==> src/rtl/sm83_alu_seq.sv <==
// Micro-sequencer for the 4-bit SM83 ALU datapath: loads A and B, runs the low and high
// nibble passes, then returns the 8-bit result with the {Z,N,H,C} flag nibble.
module sm83_alu_seq (
    input  logic       clk,
    input  logic       reset_n,
    input  logic       op_valid,
    output logic       op_ready,
    input  logic [3:0] op,
    input  logic [7:0] opnd_a,
    input  logic [7:0] opnd_b,
    input  logic [3:0] flags_in,
    output logic       res_valid,
    input  logic       res_ready,
    output logic [7:0] result,
    output logic [3:0] flags_out,
    output logic [7:0] alu_din,
    output logic       alu_load_a,
    output logic       alu_load_b,
    output logic       alu_load_b_zero,
    output logic       alu_shift_oe,
    output logic       alu_result_oe,
    output logic       alu_op_low,
    output logic       alu_op_b_high,
    output logic       alu_negate,
    output logic       alu_carry_in,
    output logic       alu_force_carry,
    output logic       alu_ignore_carry,
    output logic       alu_no_carry_out,
    input  logic [7:0] alu_dout,
    input  logic       alu_carry,
    input  logic       alu_zero
);

    // Handshakes: a transfer happens on the rising edge where valid && ready are both high;
    // op_ready is high only in IDLE, res_valid only in DONE, and DONE holds until res_ready.

    localparam logic [3:0] OP_ADD = 4'd0;
    localparam logic [3:0] OP_ADC = 4'd1;
    localparam logic [3:0] OP_SUB = 4'd2;
    localparam logic [3:0] OP_SBC = 4'd3;
    localparam logic [3:0] OP_AND = 4'd4;
    localparam logic [3:0] OP_XOR = 4'd5;
    localparam logic [3:0] OP_OR  = 4'd6;
    localparam logic [3:0] OP_CP  = 4'd7;
    localparam logic [3:0] OP_INC = 4'd8;
    localparam logic [3:0] OP_DEC = 4'd9;

    typedef enum logic [2:0] {
        S_IDLE = 3'd0,
        S_LD_A = 3'd1,
        S_LD_B = 3'd2,
        S_LO   = 3'd3,
        S_HI   = 3'd4,
        S_DONE = 3'd5
    } state_t;

    typedef struct packed {
        logic load_a;
        logic load_b;
        logic load_b_zero;
        logic shift_oe;
        logic result_oe;
        logic op_low;
        logic op_b_high;
        logic negate;
        logic carry_in;
        logic force_carry;
        logic ignore_carry;
        logic no_carry_out;
    } ctrl_t;

    state_t     state_q, state_d;
    logic [3:0] op_q, op_d;
    logic [7:0] a_q, a_d;
    logic [7:0] b_q, b_d;
    logic [3:0] fl_q, fl_d;
    logic       hc_q, hc_d;
    logic [7:0] result_q, result_d;
    logic [3:0] flags_q, flags_d;
    logic       op_ready_q, op_ready_d;
    logic       res_valid_q, res_valid_d;
    logic [7:0] din_q, din_d;
    ctrl_t      ctrl_q, ctrl_d;

    logic       neg_op, cin_lo, force_op, ignore_op, nco_op;

    always_comb begin
        state_d  = state_q;
        op_d     = op_q;
        a_d      = a_q;
        b_d      = b_q;
        fl_d     = fl_q;
        hc_d     = hc_q;
        result_d = result_q;
        flags_d  = flags_q;

        case (state_q)
            S_IDLE: begin
                if (op_valid) begin
                    op_d    = op;
                    a_d     = opnd_a;
                    b_d     = opnd_b;
                    fl_d    = flags_in;
                    state_d = S_LD_A;
                end
            end
            S_LD_A: state_d = S_LD_B;
            S_LD_B: state_d = S_LO;
            S_LO: begin
                hc_d    = alu_carry;
                state_d = S_HI;
            end
            S_HI: begin
                result_d = alu_dout;
                case (op_q)
                    OP_ADD, OP_ADC: flags_d = {alu_zero, 1'b0, hc_q, alu_carry};
                    OP_SUB, OP_SBC: flags_d = {alu_zero, 1'b1, !hc_q, !alu_carry};
                    OP_CP: begin
                        result_d = a_q;
                        flags_d  = {alu_zero, 1'b1, !hc_q, !alu_carry};
                    end
                    OP_AND:        flags_d = {alu_zero, 1'b0, 1'b1, 1'b0};
                    OP_XOR, OP_OR: flags_d = {alu_zero, 1'b0, 1'b0, 1'b0};
                    OP_INC:        flags_d = {alu_zero, 1'b0, hc_q, fl_q[0]};
                    OP_DEC:        flags_d = {alu_zero, 1'b1, !hc_q, fl_q[0]};
                    default: begin
                        result_d = a_q;
                        flags_d  = fl_q;
                    end
                endcase
                state_d = S_DONE;
            end
            S_DONE: begin
                if (res_ready) state_d = S_IDLE;
            end
            default: state_d = S_IDLE;
        endcase
    end

    // Per-op chain controls; NOP codes fall through to ADD (all zero).
    always_comb begin
        neg_op    = 1'b0;
        cin_lo    = 1'b0;
        force_op  = 1'b0;
        ignore_op = 1'b0;
        nco_op    = 1'b0;
        case (op_d)
            OP_ADC:        cin_lo = fl_d[0];
            OP_SUB, OP_CP: begin neg_op = 1'b1; cin_lo = 1'b1; end
            OP_SBC:        begin neg_op = 1'b1; cin_lo = !fl_d[0]; end
            OP_AND:        begin cin_lo = 1'b1; force_op = 1'b1; end
            OP_XOR:        nco_op = 1'b1;
            OP_OR:         begin force_op = 1'b1; ignore_op = 1'b1; nco_op = 1'b1; end
            OP_INC:        cin_lo = 1'b1;
            OP_DEC:        neg_op = 1'b1;
            default:       ;
        endcase
    end

    // Controls are decoded from the next state so every ALU line is a flop held for the full cycle.
    always_comb begin
        ctrl_d = '0;
        din_d  = 8'h00;
        case (state_d)
            S_LD_A: begin
                din_d           = a_d;
                ctrl_d.shift_oe = 1'b1;
                ctrl_d.load_a   = 1'b1;
            end
            S_LD_B: begin
                din_d           = b_d;
                ctrl_d.shift_oe = 1'b1;
                if (op_d == OP_INC || op_d == OP_DEC) ctrl_d.load_b_zero = 1'b1;
                else                                  ctrl_d.load_b      = 1'b1;
            end
            S_LO: begin
                ctrl_d.op_low       = 1'b1;
                ctrl_d.negate       = neg_op;
                ctrl_d.carry_in     = cin_lo;
                ctrl_d.force_carry  = force_op;
                ctrl_d.ignore_carry = ignore_op;
                ctrl_d.no_carry_out = nco_op;
            end
            S_HI: begin
                ctrl_d.op_b_high    = 1'b1;
                ctrl_d.result_oe    = 1'b1;
                ctrl_d.negate       = neg_op;
                ctrl_d.carry_in     = hc_d;
                ctrl_d.force_carry  = force_op;
                ctrl_d.ignore_carry = ignore_op;
                ctrl_d.no_carry_out = nco_op;
            end
            default: ;
        endcase
        op_ready_d  = (state_d == S_IDLE);
        res_valid_d = (state_d == S_DONE);
    end

    always_ff @(posedge clk or negedge reset_n) begin
        if (!reset_n) begin
            state_q     <= S_IDLE;
            op_q        <= 4'h0;
            a_q         <= 8'h00;
            b_q         <= 8'h00;
            fl_q        <= 4'h0;
            hc_q        <= 1'b0;
            result_q    <= 8'h00;
            flags_q     <= 4'h0;
            op_ready_q  <= 1'b1;
            res_valid_q <= 1'b0;
            din_q       <= 8'h00;
            ctrl_q      <= '0;
        end else begin
            state_q     <= state_d;
            op_q        <= op_d;
            a_q         <= a_d;
            b_q         <= b_d;
            fl_q        <= fl_d;
            hc_q        <= hc_d;
            result_q    <= result_d;
            flags_q     <= flags_d;
            op_ready_q  <= op_ready_d;
            res_valid_q <= res_valid_d;
            din_q       <= din_d;
            ctrl_q      <= ctrl_d;
        end
    end

    assign op_ready         = op_ready_q;
    assign res_valid        = res_valid_q;
    assign result           = result_q;
    assign flags_out        = flags_q;
    assign alu_din          = din_q;
    assign alu_load_a       = ctrl_q.load_a;
    assign alu_load_b       = ctrl_q.load_b;
    assign alu_load_b_zero  = ctrl_q.load_b_zero;
    assign alu_shift_oe     = ctrl_q.shift_oe;
    assign alu_result_oe    = ctrl_q.result_oe;
    assign alu_op_low       = ctrl_q.op_low;
    assign alu_op_b_high    = ctrl_q.op_b_high;
    assign alu_negate       = ctrl_q.negate;
    assign alu_carry_in     = ctrl_q.carry_in;
    assign alu_force_carry  = ctrl_q.force_carry;
    assign alu_ignore_carry = ctrl_q.ignore_carry;
    assign alu_no_carry_out = ctrl_q.no_carry_out;

endmodule

==> config.mk <==
export PLATFORM = asap7
export DESIGN_NAME = sm83_alu_seq
export DESIGN_NICKNAME = d
export VERILOG_FILES = /design/src/rtl/sm83_alu_seq.sv
export SDC_FILE = /design/constraint.sdc
export NUM_CORES = 1
export LEC_CHECK = 0
export BUFFER_PORTS_ARGS = -buffer_cell BUFx4_ASAP7_75t_R
export CORE_ASPECT_RATIO = 0.5
export CORE_MARGIN = 1.5
export CORE_UTILIZATION = 50
export CORNER = BC
export DETAILED_ROUTE_END_ITERATION = 7
export GPL_ROUTABILITY_DRIVEN = 0
export PLACE_DENSITY = 0.89
export SYNTH_ARGS = -nofsm -noshare
export SYNTH_HDL_FRONTEND = slang
export SYNTH_SLANG_ARGS = --single-unit
==> constraint.sdc <==
# times in ps, capacitances in fF
create_clock -name clk -period 200 [get_ports clk]
set_input_delay 40 -clock clk [delete_from_list [all_inputs] [get_ports clk]]
set_output_delay 40 -clock clk [all_outputs]
set_load 0.5 [all_outputs]
== Yosys cells after proc, flatten, opt, wreduce, memory -nomap -nowiden ==
Index checks and enable logic that the tools add are counted.
W data, S select, Z words.

* Logic and storage cells: 96
* Register bits after elaboration: 61
* Bits of input ports: 38

* Eq/ne operators: 28
* Multiplexer cells: 28
* Reduce and logical (&&, ||, !) cells: 17

{| class="wikitable"
|+ Operator list
! cell !! number
|-
| $mux W8 || 5
|-
| $eq A4 B3 Y1 const B || 8
|-
| $pmux W4 S6 || 1
|-
| $pmux W3 S6 || 1
|-
| $eq A4 B2 Y1 const B || 4
|-
| $eq A4 B4 Y1 const B || 4
|-
| $pmux W8 S2 || 1
|-
| $mux W1 || 13
|-
| $eq A3 B2 Y1 const B || 4
|-
| $eq A3 B3 Y1 const B || 4
|-
| $pmux W5 S2 || 1
|-
| $reduce_or A2 Y1 || 5
|-
| $reduce_or A9 Y1 || 1
|-
| $eq A4 B1 Y1 const B || 2
|-
| $mux W4 || 2
|-
| $reduce_or A4 Y1 || 2
|-
| $eq A3 B1 Y1 const B || 2
|-
| $logic_not A3 Y1 || 2
|-
| $mux W3 || 2
|-
| $logic_not A4 Y1 || 1
|-
| $logic_not A1 Y1 || 3
|-
| $pmux W1 S3 || 1
|-
| $reduce_or A3 Y1 || 1
|-
| $mux W2 || 1
|-
| 2 further kinds || 2
|}

== Longest topological paths before layout ==
* Depth after elaboration: 6
* Gate-level depth with buffers: 9
* Mapped depth without buffers: 8

== Worst setup path before layout ==
OpenSTA, ideal clock, no wires.

* Path kind: flip-flop to flip-flop
* Start point: register state_q[0]
* End point: register ctrl_q (netlist bit alu_carry_in)
* Required time: 185.4 ps
* Library setup time: 14.6 ps
* Period minus slack after synthesis: 212.8 ps
* Arrival time: 198.1 ps
* Cell stages (with the launch flop): 10
* Setup slack: -12.8 ps
* Path buffers: 2
* Cells stage by stage: DFFASRHQNx1 > BUFx6f > AND3x4 > NAND2x2 > INVx4 > BUFx6f > OR2x6 > AO222x2 > OAI21x1 > OA21x2

{| class="wikitable"
|+ RTL lines
! item !! line !! RTL
|-
| from (decl) || 72 || <nowiki>state_t state_q, state_d;</nowiki>
|-
| from (signal assigned) || 214 || <nowiki>state_q <= state_d;</nowiki>
|-
| to (signal assigned) || 225 || <nowiki>ctrl_q <= ctrl_d;</nowiki>
|-
| to (decl) || 83 || <nowiki>ctrl_t ctrl_q, ctrl_d;</nowiki>
|}

==> impl_metrics.csv <==
group,metric,value,unit
run_status,outcome,"finished, final reports clean",
power_and_ir_drop,combinationalPowerShare,48.5,%
clocking,cts-buffers-inserted,9,
sta,hold_violations,0,
power_and_ir_drop,intPower,0.001509,W
critical_path,r2r-start,"state_q[1]",
route,wl_m4,95,um
sta,max_freq,5152,MHz
clocking,clockBufferDepth,2,
floorplan,start_util,52.59,%
route,routed_wl,838,um
sta,worst_slew_margin_rel,75.62,%
floorplan,core,80.48,um^2
global_routing,largest_net_degree_at_the_start_of_global_routing,45,
critical_path,ff2ff_setup_slack,6,ps
power_and_ir_drop,switching_fraction_of_total_power,36.05,%
floorplan,floorplan.die.height,9.506,um
route,routedWlPerCell,1.783,um
finish,layout.cell_area.non_filler,54.94,um^2
clocking,tritoncts,"built",
finish,antennaDiodeCount,0,
sta,final.setup_skew,2.836,ps
finish,final_net_count,457,
floorplan,ios,72,
sta,worstMarginPinSlew,78.02,ps
synth,synth-seq-area-share,54.63,%
critical_path,critical_path_class,"reg2reg",
clocking,clk_root_buffer_cell,"BUFx4_ASAP7_75t_R",
global_routing,groute.layer.m2.usage,14.71,%
global_routing,global_route.overflow_total,0,
route,route.antenna.remaining_nets,0,
power_and_ir_drop,p_clk_share,14.9,%
route,m3RoutedLength,404,um
route,post_detailed_route_via_to_cell_ratio,6.479,
synth,synthesis.area,42.33,um^2
global_routing,first_global_vias,2800,
sta,post-route-min-period,194.1,ps
route,drt_drc_violations_left,0,
placed_design,dp_hpwl,646.7,um
critical_path,r2r_end,"alu_negate",
finish,drive_gt1_share,36.32,%
sta,tcrit_tclk_final,97.04,%
clocking,clock-sinks,61,
power_and_ir_drop,power.ir.vdd_worst,14.16,mV
critical_path,critPathLaunchType,"register",
global_routing,gr_util_m3,13.81,%
clocking,clk-insertion-delay-late,46,ps
sta,tns,0,ps
synth,synth_top_cells_by_area,"DFFASRHQNx1_ASAP7_75t_R (55%), NAND2x1_ASAP7_75t_R (5.4%), INVx1_ASAP7_75t_R (4.8%)",
synth,synth.avg_cell_area,0.1506,um^2
power_and_ir_drop,register_share_of_total_power,36.7,%
run,maxCapViolCount,0,
sta,timing_max_transition_violations_final,0,
synth,synth-warning-count,1,
power_and_ir_drop,total_leakage_power,27.25,nW
synth,postSynth.asyncResetShare,100.0,%
route,drt-initial-drc-count,77,
power_and_ir_drop,p_per_area,42950,mW/mm^2
critical_path,critPathLaunch,"state_q[1]",
finish,layout_common_cells,"BUFx4_ASAP7_75t_R (80), DFFASRHQNx1_ASAP7_75t_R (61), TIEHIx1_ASAP7_75t_R (61), INVx1_ASAP7_75t_R (46), NAND2x1_ASAP7_75t_R (26)",
synth,synth_largest_type_area_fraction,54.63,%
critical_path,worst_path_maximum_fanout,11,
route,routed_m2_length,285,um
global_routing,grt_usage,7.022,%
synth,synth-seq-cells,61,
placed_design,cell_area_after_placement,53.07,um^2
floorplan,floorplan.die.width,16.01,um
sta,grt_setup_unrepaired,"no",
floorplan,num_rows,23,
sta,fin_worst_hold_slack,4.496,ps
sta,setup_viol_count_final,0,
hold_path,hold_path_class,"in2async",
clocking,ctsHtreeMaxLevel,3,
global_routing,wire_length_of_the_first_global_routing_pass,1370,um
critical_path,worst_r2r_path_depth,8,
global_routing,busiest_grt_layer,"M2",
synth,yosysTopAreaCell,"DFFASRHQNx1_ASAP7_75t_R",
finish,final_common_cell,"BUFx4_ASAP7_75t_R",
floorplan,fp.dieArea,152.2,um^2
sta,layout_setup_ws,5.919,ps
power_and_ir_drop,power.net_switching,0.0008507,W
synth,synthCells,281,
placed_design,io_buffers,71,
route,route.vias.total,3045,
critical_path,endpoint,"alu_negate",
critical_path,critical_path.endpoint_type,"register",
synth,yosys.cell_types.count,31,
synth,yosys_most_used_dff,"DFFASRHQNx1_ASAP7_75t_R",
finish,areaGrowthSynthToFinish,29.80,%
route,drt-pass1-iter-count,4,
placed_design,worst_slack_after_detailed_placement,3.665,ps
clocking,clkSlewWorstSetupHoldPaths,18,ps
global_routing,m4_usage,3.060,%
clocking,cts_hold_buf,0,
critical_path,worst-endpoint-required,233,ps
critical_path,arrival_time_worst_endpoint,227,ps
[registers in the layout, summed over array words and instances (netlist names)]
register	count
a_q	8
alu_din	8
b_q	8
result	8
fl_q	4
flags_out	4
op_q	4
state_q	3
alu_carry_in	1
alu_force_carry	1
alu_ignore_carry	1
alu_load_a	1
alu_load_b	1
alu_load_b_zero	1
alu_negate	1
alu_no_carry_out	1
alu_op_b_high	1
alu_op_low	1
alu_shift_oe	1
hc_q	1
op_ready	1
res_valid	1
[stage by stage]
| stage | std cells | util [%] | power (W) |
|---|---|---|---|
| final | 470 | 68.26 | 0.002360 |
| after global routing | 470 | 68.26 | 0.002441 |
| after CTS | 468 | 68.03 | 0.002352 |
| after detailed placement | 452 | 65.94 | 0.002008 |
| after global placement | 452 | 65.94 | 0.001994 |
| after floorplan | 341 | - | 0.001722 |
[area by class of cell]
| type | instances | area, um^2 |
|---|---|---|
| tie | 61 | 2.668 |
| sequential | 61 | 23.12 |
| clock inverter | 6 | 0.5249 |
| inverter | 50 | 2.289 |
| tap | 46 | 1.341 |
| fill | 405 | 25.54 |
| clock buffer | 10 | 1.152 |
| timing repair buffer | 83 | 8.354 |
| multi-input combinational | 153 | 15.48 |
[metal layers]
metal	vias to the layer above	part of all wire, %
M1	1132	-
M2	1631	34
M3	222	48
M4	60	11
M5	0	6.2
M6	0	0
M7	-	0
[cell usage after synthesis (5+ instances only)]
master and instances:
OR2x2_ASAP7_75t_R 7, AND3x1_ASAP7_75t_R 5, DFFASRHQNx1_ASAP7_75t_R 61, OA21x2_ASAP7_75t_R 18, NAND2x1_ASAP7_75t_R 26, AO32x1_ASAP7_75t_R 9
AND2x2_ASAP7_75t_R 6, OR3x1_ASAP7_75t_R 9, AO21x1_ASAP7_75t_R 18, INVx1_ASAP7_75t_R 46, NOR2x1_ASAP7_75t_R 14, OAI21x1_ASAP7_75t_R 5
AOI21x1_ASAP7_75t_R 8, BUFx2_ASAP7_75t_R 12, OA211x2_ASAP7_75t_R 13
[worst min-delay path by stage]
stage / to / slack [ps] / cells past startpoint
2_1_floorplan: op_ready / 14 / 0
3_3_place_gp: flags_out[2] / 39 / 1
3_5_place_dp: flags_out[2] / 39 / 1
4_1_cts: alu_din[4] / 6 / 1
5_1_grt: alu_din[4] / 4 / 1
6_report: alu_din[4] / 4 / 1
[critical path, stage by stage (launching register included)]
cell and delay [ps]:
DFFASRHQNx1_ASAP7_75t_R 46, AND3x4_ASAP7_75t_R 26, NAND2x2_ASAP7_75t_R 14, INVx5_ASAP7_75t_R 11, OR2x2_ASAP7_75t_R 19, AND2x2_ASAP7_75t_R 18
INVx2_ASAP7_75t_R 9, AND4x1_ASAP7_75t_R 21, OA21x2_ASAP7_75t_R 15
[power groups by stage]
stage               sequential, W  combinational [W]  clock (W)
detailed placement       0.000876            0.00113          0
global route             0.000877            0.00120   0.000368
finish                   0.000865            0.00114   0.000351
CTS                      0.000865            0.00113   0.000352
global placement         0.000875            0.00112          0
floorplan                0.000845           0.000877          0
[kinds of logic after synthesis]
family,synth area share (%)
buffers and inverters,8.681
AND/OR/NAND/NOR,16.67
other,0.1033
flip-flops,54.63
AO/OA/AOI/OAI,19.15
XOR/XNOR,0.7578
[timing repair]
action / CTS / global route
setup buffers: 0 / 2
resized for setup: 0 / 1
endpoints found under the hold margin: 0 / 0
setup endpoints to repair: 0 / 3
No activity file was read; power rests on OpenSTA's default activity.
